### config.mk
export PLATFORM = ihp-sg13g2
export DESIGN_NAME = hack_cpu_control
export DESIGN_NICKNAME = d
export VERILOG_FILES = /design/src/rtl/hack_cpu_control_pkg.sv /design/src/rtl/cpu_jump_unit.sv /design/src/rtl/hack_cpu_control.sv
export SDC_FILE = /design/constraint.sdc
export NUM_CORES = 1
export LEC_CHECK = 0
export BUFFER_PORTS_ARGS = -buffer_cell sg13g2_buf_2
export CORE_ASPECT_RATIO = 0.6
export CORE_MARGIN = 25
export CORE_UTILIZATION = 44
export DETAILED_ROUTE_END_ITERATION = 10
export PLACE_DENSITY_LB_ADDON = 0.1
export REMOVE_ABC_BUFFERS = 1
export SETUP_SLACK_MARGIN = 0.3
export SLEW_MARGIN = 25
export SYNTH_ARGS = -nofsm -noshare
export SYNTH_HDL_FRONTEND = slang
export SYNTH_SLANG_ARGS = --single-unit
export TNS_END_PERCENT = 1
### constraint.sdc
create_clock -name clk -period 2.6 [get_ports clk]
set_input_delay 0.26 -clock clk [delete_from_list [all_inputs] [get_ports clk]]
set_output_delay 0.26 -clock clk [all_outputs]
set_load 0.01 [all_outputs]
### src/rtl/hack_cpu_control_pkg.sv
// Shared types and instruction field positions for the Hack control block.
package hack_cpu_control_pkg;

  typedef enum logic [2:0] {
    S_FETCH   = 3'd0,
    S_DECODE  = 3'd1,
    S_RD_WAIT = 3'd2,
    S_EXEC    = 3'd3,
    S_WR_WAIT = 3'd4
  } state_t;

  localparam int IR_C    = 15;  // 0 = A-instruction, 1 = C-instruction
  localparam int IR_ABIT = 12;  // ALU y from M instead of A
  localparam int COMP_HI = 11;
  localparam int COMP_LO = 6;
  localparam int DST_A   = 5;
  localparam int DST_D   = 4;
  localparam int DST_M   = 3;
  localparam int JMP_HI  = 2;

endpackage

### src/rtl/cpu_jump_unit.sv
// Hack jump condition evaluation: jump[2]=lt, jump[1]=eq, jump[0]=gt.
module cpu_jump_unit (
  input  logic [2:0] jump,
  input  logic       zr,
  input  logic       ng,
  output logic       take
);

  assign take = (jump[2] & ng) | (jump[1] & zr) | (jump[0] & ~ng & ~zr);

endmodule

### src/rtl/hack_cpu_control.sv
// Multi-cycle Hack CPU control/datapath; the ALU itself sits outside this block.
module hack_cpu_control
  import hack_cpu_control_pkg::*;
#(
  parameter int          PC_W   = 15,
  parameter int unsigned RST_PC = 0
) (
  input  logic            clk,
  input  logic            rst_n,
  output logic            imem_req,
  output logic [PC_W-1:0] imem_addr,
  input  logic            imem_valid,
  input  logic [15:0]     imem_rdata,
  output logic            dmem_req,
  output logic            dmem_we,
  output logic [PC_W-1:0] dmem_addr,
  output logic [15:0]     dmem_wdata,
  input  logic            dmem_ack,
  input  logic [15:0]     dmem_rdata,
  output logic [15:0]     alu_x,
  output logic [15:0]     alu_y,
  output logic [5:0]      alu_ctl,
  input  logic [15:0]     alu_out,
  input  logic            alu_zr,
  input  logic            alu_ng,
  output logic [15:0]     dbg_a,
  output logic [15:0]     dbg_d,
  output logic [PC_W-1:0] dbg_pc
);

  state_t          state;
  logic [PC_W-1:0] pc, pc_pend, pc_inc, pc_nxt;
  logic [15:0]     a, d, ir, m;
  logic            take;
  logic            unused_ir;

  cpu_jump_unit u_jump (
    .jump (ir[JMP_HI:0]),
    .zr   (alu_zr),
    .ng   (alu_ng),
    .take (take)
  );

  assign pc_inc    = pc + 1'b1;  // natural wrap at the top of the address space
  assign pc_nxt    = take ? a[PC_W-1:0] : pc_inc;
  assign alu_x     = d;
  assign alu_y     = ir[IR_ABIT] ? m : a;
  assign alu_ctl   = ir[COMP_HI:COMP_LO];
  assign imem_addr = pc;
  assign dbg_a     = a;
  assign dbg_d     = d;
  assign dbg_pc    = pc;
  assign unused_ir = ^ir[14:13];

  always_ff @(posedge clk) begin
    if (!rst_n) begin
      state      <= S_FETCH;
      pc         <= PC_W'(RST_PC);
      pc_pend    <= '0;
      a          <= '0;
      d          <= '0;
      ir         <= '0;
      m          <= '0;
      imem_req   <= 1'b0;
      dmem_req   <= 1'b0;
      dmem_we    <= 1'b0;
      dmem_addr  <= '0;
      dmem_wdata <= '0;
    end else begin
      case (state)
        S_FETCH: begin
          imem_req <= 1'b1;
          // Fetch completes only against our own request, so stale valids are dropped.
          if (imem_req && imem_valid) begin
            ir       <= imem_rdata;
            imem_req <= 1'b0;
            state    <= S_DECODE;
          end
        end
        S_DECODE: begin
          if (!ir[IR_C]) begin
            a        <= ir;
            pc       <= pc_inc;
            imem_req <= 1'b1;
            state    <= S_FETCH;
          end else if (ir[IR_ABIT]) begin
            dmem_req  <= 1'b1;
            dmem_we   <= 1'b0;
            dmem_addr <= a[PC_W-1:0];
            state     <= S_RD_WAIT;
          end else begin
            state <= S_EXEC;
          end
        end
        S_RD_WAIT: begin
          if (dmem_ack) begin
            m        <= dmem_rdata;
            dmem_req <= 1'b0;
            state    <= S_EXEC;
          end
        end
        S_EXEC: begin
          if (ir[DST_A]) a <= alu_out;
          if (ir[DST_D]) d <= alu_out;
          // Store address and jump target both use A before this cycle's write.
          if (ir[DST_M]) begin
            dmem_addr  <= a[PC_W-1:0];
            dmem_wdata <= alu_out;
            dmem_we    <= 1'b1;
            dmem_req   <= 1'b1;
            pc_pend    <= pc_nxt;
            state      <= S_WR_WAIT;
          end else begin
            pc       <= pc_nxt;
            imem_req <= 1'b1;
            state    <= S_FETCH;
          end
        end
        S_WR_WAIT: begin
          if (dmem_ack) begin
            dmem_req <= 1'b0;
            dmem_we  <= 1'b0;
            pc       <= pc_pend;
            imem_req <= 1'b1;
            state    <= S_FETCH;
          end
        end
        default: state <= S_FETCH;
      endcase
    end
  end

endmodule
# Yosys cells after proc, flatten, opt, wreduce, memory -nomap -nowiden
# Index checks and enable logic that the tools add are counted.
# Widths: inputs -> output; s select.
totals:
  ff_bits: 131
  latchBits: 0
  ram_bits: 0
  mem_bits_ro: 0
  in_bits: 54
  out_inout_bits: 134
  word_cells: 86
  n_memories: 0
op_classes:
  addsub: 1
  multipliers: 0
  n_div: 0
  magnitude_cmp: 0
  eq_ne: 14
  shifts: 0
  mux: 33
  n_bitwise: 8
  reduce_logical: 18
ops:
  columns: ["op", "n"]
  rows:
  - ["$mux 15", 7]
  - ["$mux 16", 3]
  - ["$pmux 15 s3", 1]
  - ["$pmux 16 s2", 1]
  - ["$pmux 15 s2", 1]
  - ["$ne 2x2->1 const B", 9]
  - ["$add 15x1->15 const B", 1]
  - ["$pmux 3 s5", 1]
  - ["$mux 3", 4]
  - ["$reduce_and 4->1", 3]
  - ["$mux 1", 11]
  - ["$reduce_and 5->1", 2]
  - ["$reduce_and 2->1", 4]
  - ["$eq 3x2->1 const B", 2]
  - ["$pmux 1 s3", 2]
  - ["$reduce_and 3->1", 2]
  - ["$reduce_bool 3->1", 2]
  - ["$and 1x1->1", 4]
  - ["$pmux 1 s4", 1]
  - ["$reduce_bool 4->1", 1]
  - ["$eq 3x1->1 const B", 1]
  - ["$eq 3x3->1 const B", 1]
  - ["$logic_not 3->1", 1]
  - ["$mux 2", 1]
  - ["other kinds (6)", 8]

# Logic depth before layout (Yosys ltp)
# Gate-level depths: netlist (run 1).
logic_depth:
  ltp_word: 7
  depth_mapped: 10
  depth_no_buf: 5

# Cells and area by module
# A second synthesis (run 1) with hierarchy kept.
hier_totals:
  hier_cells: 787
  hier_area_um2: 13208.3
modules_own_cells:
  columns: ["module", "instances", "cells_each", "area_per_inst_um2", "seq_area_each_um2"]
  rows:
  - ["hack_cpu_control", 1, 784, 13179.3, 6417.5]
  - ["cpu_jump_unit", 1, 3, 29.0, 0.0]

# Least setup slack after synthesis (run 1)
# No wires, ideal clock.
synth_timing:
  path_kind: "register to register"
  startpoint: "reg pc[1], in the netlist dbg_pc[1]"
  endpoint: "reg pc[13], in the netlist dbg_pc[13]"
  setup_ps: 127
  arrival_time_ps: 1008
  required_ps: 2473
  setup_slack_ps: 1465
  stages_incl_launch_ff: 7
  period_less_slack_ps: 1135
  path_cell_list: "dfrbpq_1 > nand4_1 > buf_4 > nor4_2 > xor2_1 > a221oi_1 > a21oi_1"
synth_via:
  elab_chain_len: 4
  elab_cells_between_ends: 5
  cone_classes: "1 x add/sub; 4 x mux"
synth_lines:
  columns: ["item", "line", "text"]
  rows:
  - ["start, declared", "hack_cpu_control.sv:32", "logic [PC_W-1:0] pc, pc_pend, pc_inc, pc_nxt;"]
  - ["start signal, assigned", "hack_cpu_control.sv:58", "pc <= PC_W'(RST_PC);"]
  - ["start signal, assigned", "hack_cpu_control.sv:83", "pc <= pc_inc;"]
  - ["start signal, assigned", "hack_cpu_control.sv:114", "pc <= pc_nxt;"]
  - ["$add 15x1->15 *", "hack_cpu_control.sv:44", "assign pc_inc = pc + 1'b1;"]
  - ["$mux 15", "hack_cpu_control.sv:45", "assign pc_nxt = take ? a[PC_W-1:0] : pc_inc;"]
  - ["$mux 15", "hack_cpu_control.sv:106", "if (ir[DST_M]) begin"]
  - ["$pmux 15 s3 *", "hack_cpu_control.sv:70", "case (state)"]
# Mark *: on every way between the ends. The rest lies on a longest branch, timed or not. The select of a mux whose other input is x is not followed.
# A chain may end at the register's enable or synchronous reset.

# Worst setup path in the final report (run 1)
layout_timing:
  startpoint: "reg state[1]"
  endpoint: "reg dmem_addr[1]"
layout_via:
  elab_chain_len: 3
  elab_cells_between_ends: 8
  cone_classes: "5 x eq/ne; 1 x mux; 2 x reduce/logical"
layout_lines:
  columns: ["item", "line", "text"]
  rows:
  - ["start, declared", "hack_cpu_control.sv:31", "state_t state;"]
  - ["start signal, assigned", "hack_cpu_control.sv:57", "state <= S_FETCH;"]
  - ["start signal, assigned", "hack_cpu_control.sv:77", "state <= S_DECODE;"]
  - ["start signal, assigned", "hack_cpu_control.sv:85", "state <= S_FETCH;"]
  - ["$eq 3x1->1 or $eq 3x2->1 (tied branches)", "hack_cpu_control.sv:70", null]
  - ["$ne 2x2->1 (no source line) or $reduce_bool 2->1 (tied branches)", null, null]
  - ["$reduce_and 4->1 (no source line)", null, null]
  - ["end signal, assigned", "hack_cpu_control.sv:89", "dmem_addr <= a[PC_W-1:0];"]
  - ["end signal, assigned", "hack_cpu_control.sv:107", "dmem_addr <= a[PC_W-1:0];"]
  - ["end, declared", "hack_cpu_control.sv:16", "output logic [PC_W-1:0] dmem_addr,"]
# Parallel ways exist; a longest one is shown, timed or not.

==> impl_metrics.env, run 1 <==
export IMPL_status="finished with violations"
export IMPL_violations="fanout limit"
export IMPL_p_per_area_mw_per_mm2=341
export IMPL_tightest_slew_ns=0.510
export IMPL_core_mm2=0.0281
export IMPL_area_delta_synth_final_pct=29.9
export IMPL_firstDrtPassIters=4
export IMPL_hold_path_end="m[14]$_SDFFE_PN0P_"
export IMPL_r2r_cells=9
export IMPL_maxSlewHeadroom_pct=79.7
export IMPL_ant_nets=0
export IMPL_clock_path_buffers=3
export IMPL_htree_levels=5
export IMPL_cp_arrival_ns=2.02
export IMPL_slew_viol_final=0
export IMPL_initial_utilization_pct=45.2
export IMPL_synth_ff_type="dfrbpq_1"
export IMPL_ys_seq_area_share_pct=50.6
export IMPL_fp_dieH_um=182
export IMPL_fin_area_mm2=0.0165
export IMPL_antenna_found_initial=0
export IMPL_period_needed_ns=1.78
export IMPL_hold_viol=0
export IMPL_viasPerCell=5.36
export IMPL_worstSetupPathType="flip-flop to flip-flop"
export IMPL_cts_sinks=131
export IMPL_grt_max_degree=17
export IMPL_cts_resized_gates=0
export IMPL_clk_pin_slew_ns=0.02
export IMPL_num_rows=34
export IMPL_critPathRequiredTime_ns=2.84
export IMPL_setup_viol=0
export IMPL_p_total_mw=5.62
export IMPL_rsz0062_at_grt="no"
export IMPL_grt_pass1_vias=6256
export IMPL_drt_iter0_drc=188
export IMPL_nFillCells=1535
export IMPL_grt_ovfl_total=0
export IMPL_portBuffers=187
export IMPL_grt_pass1_wl_um=45500
export IMPL_gp_congestion=0.522
export IMPL_routedWlPerCell_um=27.6
export IMPL_syn_inst=751
export IMPL_multiInputGateArea_mm2=0.00524
export IMPL_vias=5878
export IMPL_io_pins=188
export IMPL_clkLatencyLatePin_ns=0.37
export IMPL_fin_nets=1150
export IMPL_seqCellArea_mm2=0.00642
export IMPL_cap_violations=0
export IMPL_tap_cells=0
export IMPL_period_share_pct=68.5
export IMPL_cp_end_kind="flip-flop"
export IMPL_fp_dieW_um=269
export IMPL_routed_wl_um=30200
export IMPL_dieArea_mm2=0.0489
export IMPL_rrSetupSlack_ns=0.82
export IMPL_holdPathStages=3
export IMPL_n_antenna_cell=0
export IMPL_synth_warnings=1
export IMPL_cts_root_buffer="buf_8"
export IMPL_drv_fanout=1
export IMPL_cts_setup_buffers=0
export IMPL_ys_types=34
export IMPL_p_leak_nw=821
export IMPL_whs_ns=0.0646
export IMPL_max_freq_mhz=561
export IMPL_synth_avg_cell_area_um2=16.9
export IMPL_cp_max_fo=8
export IMPL_dp_hpwl_um=24200
export IMPL_r2r_start="state[1]$_SDFFE_PN0P_"
export IMPL_cts_hold_buf=0
export IMPL_timing_rr_end="dmem_addr[1]$_SDFFE_PN0P_"
export IMPL_final_util_pct=58.7
export IMPL_drc_errors=0
export IMPL_synthesis_area_mm2=0.0127
export IMPL_tns_ns=0
export IMPL_min_delay_start="dmem_rdata[14]"
export IMPL_cts_made_buffers=49
export IMPL_cts_tree="done"
export IMPL_clock_skew_ns=0.00566
export IMPL_synth_seq_cells=131
export IMPL_grt_usage_pct=8.10
export IMPL_drive_gt1_share_pct=23.6
export IMPL_hold_path_class="primary input to flip-flop"
export IMPL_peakVddDrop_v=0.00827
export IMPL_dpl_cell_area_mm2=0.0150
export IMPL_startpoint_type="flip-flop"
==> worst max path at each step <==
| stage | from | to | slack, ns | cells past startpoint |
|---|---|---|---|---|
| floorplan | alu_ng | dbg_pc[4]$_SDFFE_PN0P_ | 0.21 | 5 |
| global placement | state[1]$_SDFFE_PN0P_ | dmem_addr[12]$_SDFFE_PN0P_ | 0.90 | 9 |
| detailed placement | state[1]$_SDFFE_PN0P_ | dmem_addr[1]$_SDFFE_PN0P_ | 0.84 | 9 |
| CTS | state[2]$_SDFFE_PN0P_ | dbg_pc[8]$_SDFFE_PN0P_ | 0.84 | 9 |
| global route | state[1]$_SDFFE_PN0P_ | dmem_addr[12]$_SDFFE_PN0P_ | 0.65 | 9 |
| finish | state[1]$_SDFFE_PN0P_ | dmem_addr[1]$_SDFFE_PN0P_ | 0.82 | 9 |
==> where the power goes <==
group          switching [mW]  total (mW)  internal, mW
Combinational           0.135       0.228        0.0934
Sequential             0.0232        2.79          2.77
Clock                   0.779        2.60          1.82
Total                   0.937        5.62          4.69
==> through the flow <==
stage / std cells / setup slack [ns]
3_5_place_dp: 1045 / 0.840
6_report: 1097 / 0.818
2_1_floorplan: 785 / 0.210
3_3_place_gp: 1045 / 0.896
4_1_cts: 1097 / 0.843
5_1_grt: 1097 / 0.651
==> Yosys cell counts, drive strengths merged (2+ instances only) <==
cell type	n	area, um2
dfrbpq	131	6420
a21oi	110	1050
nand2	97	704
buf	96	907
o21ai	63	572
mux2	59	1070
nand2b	57	523
and2	36	327
a221oi	21	305
inv	21	116
nor2	14	112
xnor2	7	102
xor2	7	102
nor3	6	68.9
a22oi	4	43.4
nand4	4	43.5
nor4	4	76.2
nand3	3	27.2
nor2b	3	27.2
nand3b	2	25.4
or2	2	18.1
==> worst max-delay path, stage by stage (launching register included) <==
cell	delay, ns
dfrbpq_1	0.25
buf_1	0.18
inv_2	0.10
o21ai_1	0.14
nor2b_1	0.30
buf_1	0.22
buf_1	0.13
buf_1	0.17
nand2b_1	0.11
a21oi_1	0.06
==> logic make-up (layout without fill, tap and decap cells) <==
logic type / count (synthesis) / in the layout / synth area share (%)
muxes: 59 / 59 / 8.44
buffers and inverters: 117 / 333 / 8.07
xor gates and xnor gates: 14 / 14 / 1.60
DFF: 131 / 131 / 50.6
AOI/OAI and AO/OA: 199 / 199 / 15.6
and+or+nand+nor: 230 / 230 / 15.6
other: 1 / 131 / 0.0572
==> flip-flops by register name, summed over array words and instances (netlist names) <==
signal	count
state	3
ir	16
m	16
imem_req	1
dmem_addr	15
dmem_req	1
dmem_we	1
dmem_wdata	16
dbg_a	16
pc_pend	15
alu_x	16
dbg_pc	15
==> layout make-up <==
class / instances / area share [%]
multi-input cells: 502 / 31.8
clock buffers: 49 / 9.13
repair buffers: 260 / 13.5
clock inverters: 3 / 0.0991
inverters: 21 / 0.705
tie cells: 131 / 5.77
flip-flops and latches: 131 / 39.0
==> placed cells by master, fill, tap and decap left out, types with 4 or more instances in the layout <==
cell	instances
nand4_1	4
dfrbpq_1	131
tiehi	131
xnor2_1	7
a21oi_1	100
xor2_1	7
buf_16	16
a22oi_1	4
buf_1	70
nand2_1	97
inv_1	23
a221oi_1	21
nor3_1	4
mux2_1	59
nand2b_1	56
a21oi_2	10
and2_1	36
buf_8	33
nor2_1	11
buf_2	190
o21ai_1	63
==> per-layer routing <==
metal / track usage [%] / wire, um / share of wire [%] / vias to the layer above
Metal1: - / - / - / 3189
Metal4: 0 / 228 / 0.75 / 0
Metal3: 13.4 / 13700 / 45 / 50
Metal5: 0 / 0 / 0 / -
Metal2: 19.6 / 16300 / 54 / 2639
No activity file was read; power rests on OpenSTA's default activity.
==> run 2: changes to the inputs <==
clock period = 1.6 ns   (was 2.6 ns; I/O delays follow)
==> impl_metrics.env, run 2 (same netlist as run 1, synthesis figures left out) <==
export IMPL_status="finished with violations"
export IMPL_violations="fanout limit"
export IMPL_combPwrFrac_pct=4.7
export IMPL_antenna_found_initial=0
export IMPL_period_needed_ns=1.28
export IMPL_clock_power_share_pct=45.6
export IMPL_cp_arrival_ns=1.52
export IMPL_cts_tree="done"
export IMPL_cp_max_fo=7
export IMPL_final_cell_mix="buf_2, tiehi, dfrbpq_1, a21oi_1, nand2_1"
export IMPL_routed_wl_um=31100
export IMPL_clock_skew_ns=0.00706
export IMPL_rsz0062_at_grt="yes"
export IMPL_rrSetupSlack_ns=0.32
export IMPL_metal2Wirelength_um=16800
export IMPL_critPathRequiredTime_ns=1.83
export IMPL_htree_levels=5
export IMPL_drt_iter0_drc=234
export IMPL_swShare_pct=16.1
export IMPL_dp_worst_setup_slack_ns=0.198
export IMPL_grt_pass1_vias=6516
export IMPL_max_freq_mhz=779
export IMPL_initial_utilization_pct=45.2
export IMPL_cts_made_buffers=49
export IMPL_finalWorstSetupSlack_ns=0.316
export IMPL_viasPerCell=5.34
export IMPL_p_switching_mw=1.48
export IMPL_tns_ns=0
export IMPL_top_layer="Metal5"
export IMPL_whs_ns=0.0105
export IMPL_grt_usage_pct=8.29
export IMPL_hold_viol=0
export IMPL_firstDrtPassIters=4
export IMPL_drive_gt1_share_pct=24.0
export IMPL_slew_viol_final=0
export IMPL_r2r_cells=6
export IMPL_area_delta_synth_final_pct=35.9
export IMPL_fin_nets=1207
export IMPL_setup_viol=0
export IMPL_nFillCells=1521
export IMPL_maxSlewHeadroom_pct=89.8
export IMPL_n_antenna_cell=0
export IMPL_io_pins=188
export IMPL_peakVddDrop_v=0.00716
export IMPL_cpMaxStageDelayCell="dfrbpq_1"
export IMPL_p_seq_share_pct=49.7
export IMPL_grt_ovfl_total=0
export IMPL_period_share_pct=80.3
export IMPL_cp_end_kind="flip-flop"
export IMPL_ant_nets=0
export IMPL_vias=6164
export IMPL_clk_pin_slew_ns=0.03
export IMPL_startpoint_type="flip-flop"
export IMPL_layout_commonest_cell="buf_2"
export IMPL_wl_metal3_um=14000
export IMPL_hold_path_class="primary input to flip-flop"
export IMPL_internal_power_mw=7.66
export IMPL_clock_path_buffers=3
export IMPL_hold_path_end="alu_x[7]$_SDFFE_PN0P_"
export IMPL_core_mm2=0.0281
export IMPL_min_delay_start="alu_out[7]"
export IMPL_cts_sinks=131
export IMPL_tap_cells=0
export IMPL_drv_fanout=1
export IMPL_dp_hpwl_um=24500
export IMPL_fp_dieW_um=269
export IMPL_cp_cell_sequence="nand4_1 > buf_2 > nor4_2 > xor2_1 > a221oi_1 > a21oi_1"
export IMPL_portBuffers=187
export IMPL_worstSetupPathType="flip-flop to flip-flop"
export IMPL_p_per_area_mw_per_mm2=530
export IMPL_fin_area_mm2=0.0172
export IMPL_grt_max_degree=17
export IMPL_wl_metal4_um=311
export IMPL_drc_errors=0
export IMPL_holdPathStages=3
export IMPL_slowest_delay_ns=0.25
export IMPL_p_leak_nw=782
export IMPL_cts_root_buffer="buf_8"
export IMPL_num_rows=34
export IMPL_fp_dieH_um=182
export IMPL_cap_violations=0
export IMPL_tightest_slew_ns=0.256
export IMPL_dieArea_mm2=0.0489
export IMPL_grt_pass1_wl_um=46900
export IMPL_p_total_mw=9.14
export IMPL_dpl_cell_area_mm2=0.0151
export IMPL_gp_congestion=0.526
export IMPL_timing_rr_end="dbg_pc[14]$_SDFFE_PN0P_"
export IMPL_routedWlPerCell_um=26.9
export IMPL_r2r_start="dbg_pc[5]$_SDFFE_PN0P_"
export IMPL_clkLatencyLatePin_ns=0.36
## run 2: what timing repair did
| action | 4_1_cts | 5_1_grt |
|---|---|---|
| endpoints found under the setup margin | 21 | 95 |
| pin swaps | 0 | 2 |
| hold buffers | 31 | 0 |
| setup buffers | 0 | 7 |
| hold endpoints to repair | 32 | 0 |
| gates resized for setup | 5 | 15 |
| cloned | 0 | 0 |
## run 2: cell type report
cell class                 instances  area (um2)  area share, %
clock inverter                     3        16.3         0.0947
sequential                       131        6420           37.3
timing repair buffer             317        2990           17.4
multi-input combinational        502        5240           30.4
clock buffer                      49        1500           8.72
tie                              131         951           5.51
inverter                          21         116          0.673
## run 2: how the worst max path moves through the flow
stage | cells after the start | from | slack (ns) | to
floorplan | 5 | ir[0]$_SDFFE_PN0P_ | -0.69 | dbg_pc[4]$_SDFFE_PN0P_
global placement | 7 | dbg_pc[3]$_SDFFE_PN0P_ | 0.26 | dbg_pc[7]$_SDFFE_PN0P_
detailed placement | 6 | state[0]$_SDFFE_PN0P_ | 0.20 | dbg_pc[0]$_SDFFE_PN0P_
CTS | 5 | ir[12]$_SDFFE_PN0P_ | 0.25 | alu_y[12]
global route | 5 | ir[12]$_SDFFE_PN0P_ | 0.23 | alu_y[8]
finish | 6 | dbg_pc[5]$_SDFFE_PN0P_ | 0.32 | dbg_pc[14]$_SDFFE_PN0P_
## run 2: layer usage
| metal | vias up | global-route usage (%) |
|---|---|---|
| Metal1 | 3311 | - |
| Metal2 | 2791 | 20.0 |
| Metal3 | 60 | 13.8 |
| Metal4 | 2 | 0 |
| Metal5 | - | 0 |
## run 2: critical path: cells and delay by family (launching register included)
kind	cells	cell delay, ns
AOI/OAI and AO/OA	2	0.25
xor gates and xnor gates	1	0.17
buffers and inverters	1	0.16
DFF	1	0.25
and+or+nand+nor	2	0.33
## run 2: power by group through the flow
stage | sequential (mW) | combinational [mW] | clock [mW]
after floorplan | 4.58 | 0.180 | 0
after global placement | 4.57 | 0.377 | 0
after detailed placement | 4.57 | 0.377 | 0
after CTS | 4.54 | 0.427 | 4.22
after global routing | 4.54 | 0.476 | 4.38
final | 4.54 | 0.430 | 4.17
## run 2: stage by stage
step                      util, %  std cells
after floorplan                 -        785
after global placement       53.8       1064
after detailed placement     53.8       1064
after CTS                    61.1       1147
after global routing         61.4       1154
final                        61.4       1154
==> run 3: changes to the inputs <==
ABC_AREA = 1   (was default)
clock period = 1.2 ns   (was 1.6 ns; I/O delays follow)
==> impl_metrics.env, run 3 <==
export IMPL_status="finished with violations"
export IMPL_violations="fanout limit, setup timing"
export IMPL_clock_skew_ns=0.0106
export IMPL_cts_tree="done"
export IMPL_cts_made_buffers=49
export IMPL_ys_types=22
export IMPL_area_delta_synth_final_pct=61.4
export IMPL_slowest_delay_ns=0.18
export IMPL_grt_pass1_wl_um=49100
export IMPL_worstSetupPathType="flip-flop to flip-flop"
export IMPL_portBuffers=187
export IMPL_synth_area_leader_cell="dfrbpq_1"
export IMPL_dp_cells=1165
export IMPL_clk_pin_slew_ns=0.03
export IMPL_gp_congestion=0.514
export IMPL_htree_levels=5
export IMPL_num_rows=33
export IMPL_cts_root_buffer="buf_8"
export IMPL_ant_nets=0
export IMPL_synth_area_leaders="dfrbpq_1, o21ai_1, a21oi_1, buf_1, inv_1"
export IMPL_tns_ns=-3.16
export IMPL_synth_ff_type="dfrbpq_1"
export IMPL_startpoint_type="flip-flop"
export IMPL_synth_seq_cells=131
export IMPL_drive_gt1_share_pct=31.1
export IMPL_yosysTopAreaCellShare_pct=54.4
export IMPL_setup_viol=16
export IMPL_crit_top_cell="nor3_2"
export IMPL_tightest_slew_ns=0.189
export IMPL_dp_worst_setup_slack_ns=-0.289
export IMPL_routedWlPerCell_um=26.0
export IMPL_ys_seq_area_share_pct=54.4
export IMPL_cts_sinks=131
export IMPL_fp_dieW_um=261
export IMPL_fin_nets=1321
export IMPL_dp_hpwl_um=25300
export IMPL_whs_ns=0.0529
export IMPL_max_freq_mhz=649
export IMPL_cap_violations=0
export IMPL_critPathRequiredTime_ns=1.44
export IMPL_cp_end_kind="flip-flop"
export IMPL_synth_warnings=1
export IMPL_tap_cells=0
export IMPL_drv_fanout=1
export IMPL_synth_avg_cell_area_um2=15.1
export IMPL_finalWorstSetupSlack_ns=-0.341
export IMPL_period_needed_ns=1.54
export IMPL_initial_utilization_pct=44.8
export IMPL_grt_usage_pct=9.28
export IMPL_final_cell_mix="buf_2, o21ai_1, a21oi_1, tiehi, dfrbpq_1"
export IMPL_p_per_area_mw_per_mm2=710
export IMPL_viasPerCell=5.25
export IMPL_peakVddDrop_v=0.00915
export IMPL_grt_pass1_vias=7006
export IMPL_fin_area_mm2=0.0190
export IMPL_vias=6660
export IMPL_antenna_found_initial=0
export IMPL_n_antenna_cell=0
export IMPL_yosysMostFrequentCell="o21ai_1"
export IMPL_cp_max_fo=4
export IMPL_grt_ovfl_total=0
export IMPL_rsz0062_at_grt="yes"
export IMPL_syn_inst=781
export IMPL_fin_cells=1268
export IMPL_slew_viol_final=0
export IMPL_synthesis_area_mm2=0.0118
export IMPL_hold_path_class="primary input to flip-flop"
export IMPL_cp_arrival_ns=1.78
export IMPL_rrSetupSlack_ns=-0.34
export IMPL_clock_path_buffers=3
export IMPL_routed_wl_um=32900
export IMPL_dieArea_mm2=0.0462
export IMPL_layout_commonest_cell="buf_2"
export IMPL_hold_viol=0
export IMPL_cpMaxStageDelayCell="dfrbpq_1"
export IMPL_nFillCells=1179
export IMPL_yosys_top_cells_count="o21ai_1, a21oi_1, dfrbpq_1"
export IMPL_cp_cell_sequence="inv_1 > nor3_2 > nand4_1 > buf_4 > nor3_2 > nand3_1 > nor3_2 > buf_1 > xnor2_1 > nand2_1 > nand3_1 > a21oi_1"
export IMPL_maxSlewHeadroom_pct=92.5
export IMPL_drc_errors=0
export IMPL_io_pins=188
export IMPL_fp_dieH_um=177
export IMPL_drt_iter0_drc=331
export IMPL_p_leak_nw=633
export IMPL_firstDrtPassIters=4
export IMPL_period_share_pct=128
export IMPL_core_mm2=0.0263
export IMPL_clkLatencyLatePin_ns=0.37
export IMPL_grt_max_degree=17
export IMPL_dpl_cell_area_mm2=0.0153
## run 3: cell count changes after synthesis, moves of 16 or more
cell / change
and2_1: -36
inv_1: +84
nor2_1: +26
nand2_1: -49
buf_2: -16
a21oi_1: +50
nand2b_1: -44
mux2_1: -59
o21ai_1: +90
buf_1: +25
## run 3: kinds of logic (layout without fill, tap and decap cells)
| kind of cell | Yosys count | in the layout | synth area share (%) |
|---|---|---|---|
| XOR/XNOR | 8 | 8 | 0.985 |
| flip-flops | 131 | 131 | 54.4 |
| other | 1 | 131 | 0.0616 |
| buffers and inverters | 194 | 551 | 10.4 |
| AND/OR/NAND/NOR | 128 | 128 | 8.83 |
| AO/OA/AOI/OAI | 319 | 319 | 25.3 |
## run 3: area by class of cell
type | instances | area [um2] | area share, %
Clock inverter | 3 | 16.3 | 0.0859
Multi-Input combinational cell | 455 | 4320 | 22.7
Clock buffer | 49 | 1500 | 7.91
Sequential cell | 131 | 6440 | 33.8
Tie cell | 131 | 951 | 5.00
Timing Repair Buffer | 395 | 5180 | 27.2
Inverter | 104 | 611 | 3.21
## run 3: worst paths after layout
kind / cells after the start / endpoint / start
setup / recovery: 12 / dbg_pc[13]$_SDFFE_PN0P_ / dbg_pc[2]$_SDFFE_PN0P_
hold / removal: 3 / ir[15]$_SDFFE_PN0P_ / imem_rdata[15]
setup reg to reg: 12 / dbg_pc[13]$_SDFFE_PN0P_ / dbg_pc[2]$_SDFFE_PN0P_
hold reg to reg: 2 / dmem_wdata[3]$_SDFFE_PN0P_ / dmem_wdata[3]$_SDFFE_PN0P_
## run 3: worst max-delay path: cells and delay by family, from the launching register on
kind / cells / cell delay, ns
AOI/OAI and AO/OA: 1 / 0.09
xor gates and xnor gates: 1 / 0.08
buffers and inverters: 3 / 0.29
DFF: 1 / 0.18
and+or+nand+nor: 7 / 0.78
## run 3: where the power goes
| group | switching, mW | internal [mW] | total [mW] |
|---|---|---|---|
| logic | 0.792 | 0.761 | 1.55 |
| clock network | 1.67 | 3.95 | 5.62 |
| registers | 0.107 | 6.23 | 6.33 |
## run 3: routing by layer
metal	GRT usage, %	vias up	wire length [um]
Metal1	-	3526	-
Metal2	22.6	3007	17600
Metal3	15.3	125	14600
Metal4	0.0474	2	666
Metal5	0	-	19
## run 3: timing repair
item                                    CTS  global route
resized for setup                       147            43
endpoints found under the hold margin    67             0
hold buffers                             48             0
pin swaps                               103            71
setup buffers                             3             0
endpoints found under the setup margin  159           167
## run 3: metrics by stage
| step | power (mW) | utilization, % |
|---|---|---|
| after global routing | 13.9 | 72.4 |
| after detailed placement | 7.61 | 58.2 |
| after CTS | 13.5 | 71.3 |
| final | 13.5 | 72.4 |
| after global placement | 7.59 | 58.2 |
| after floorplan | 6.87 | - |
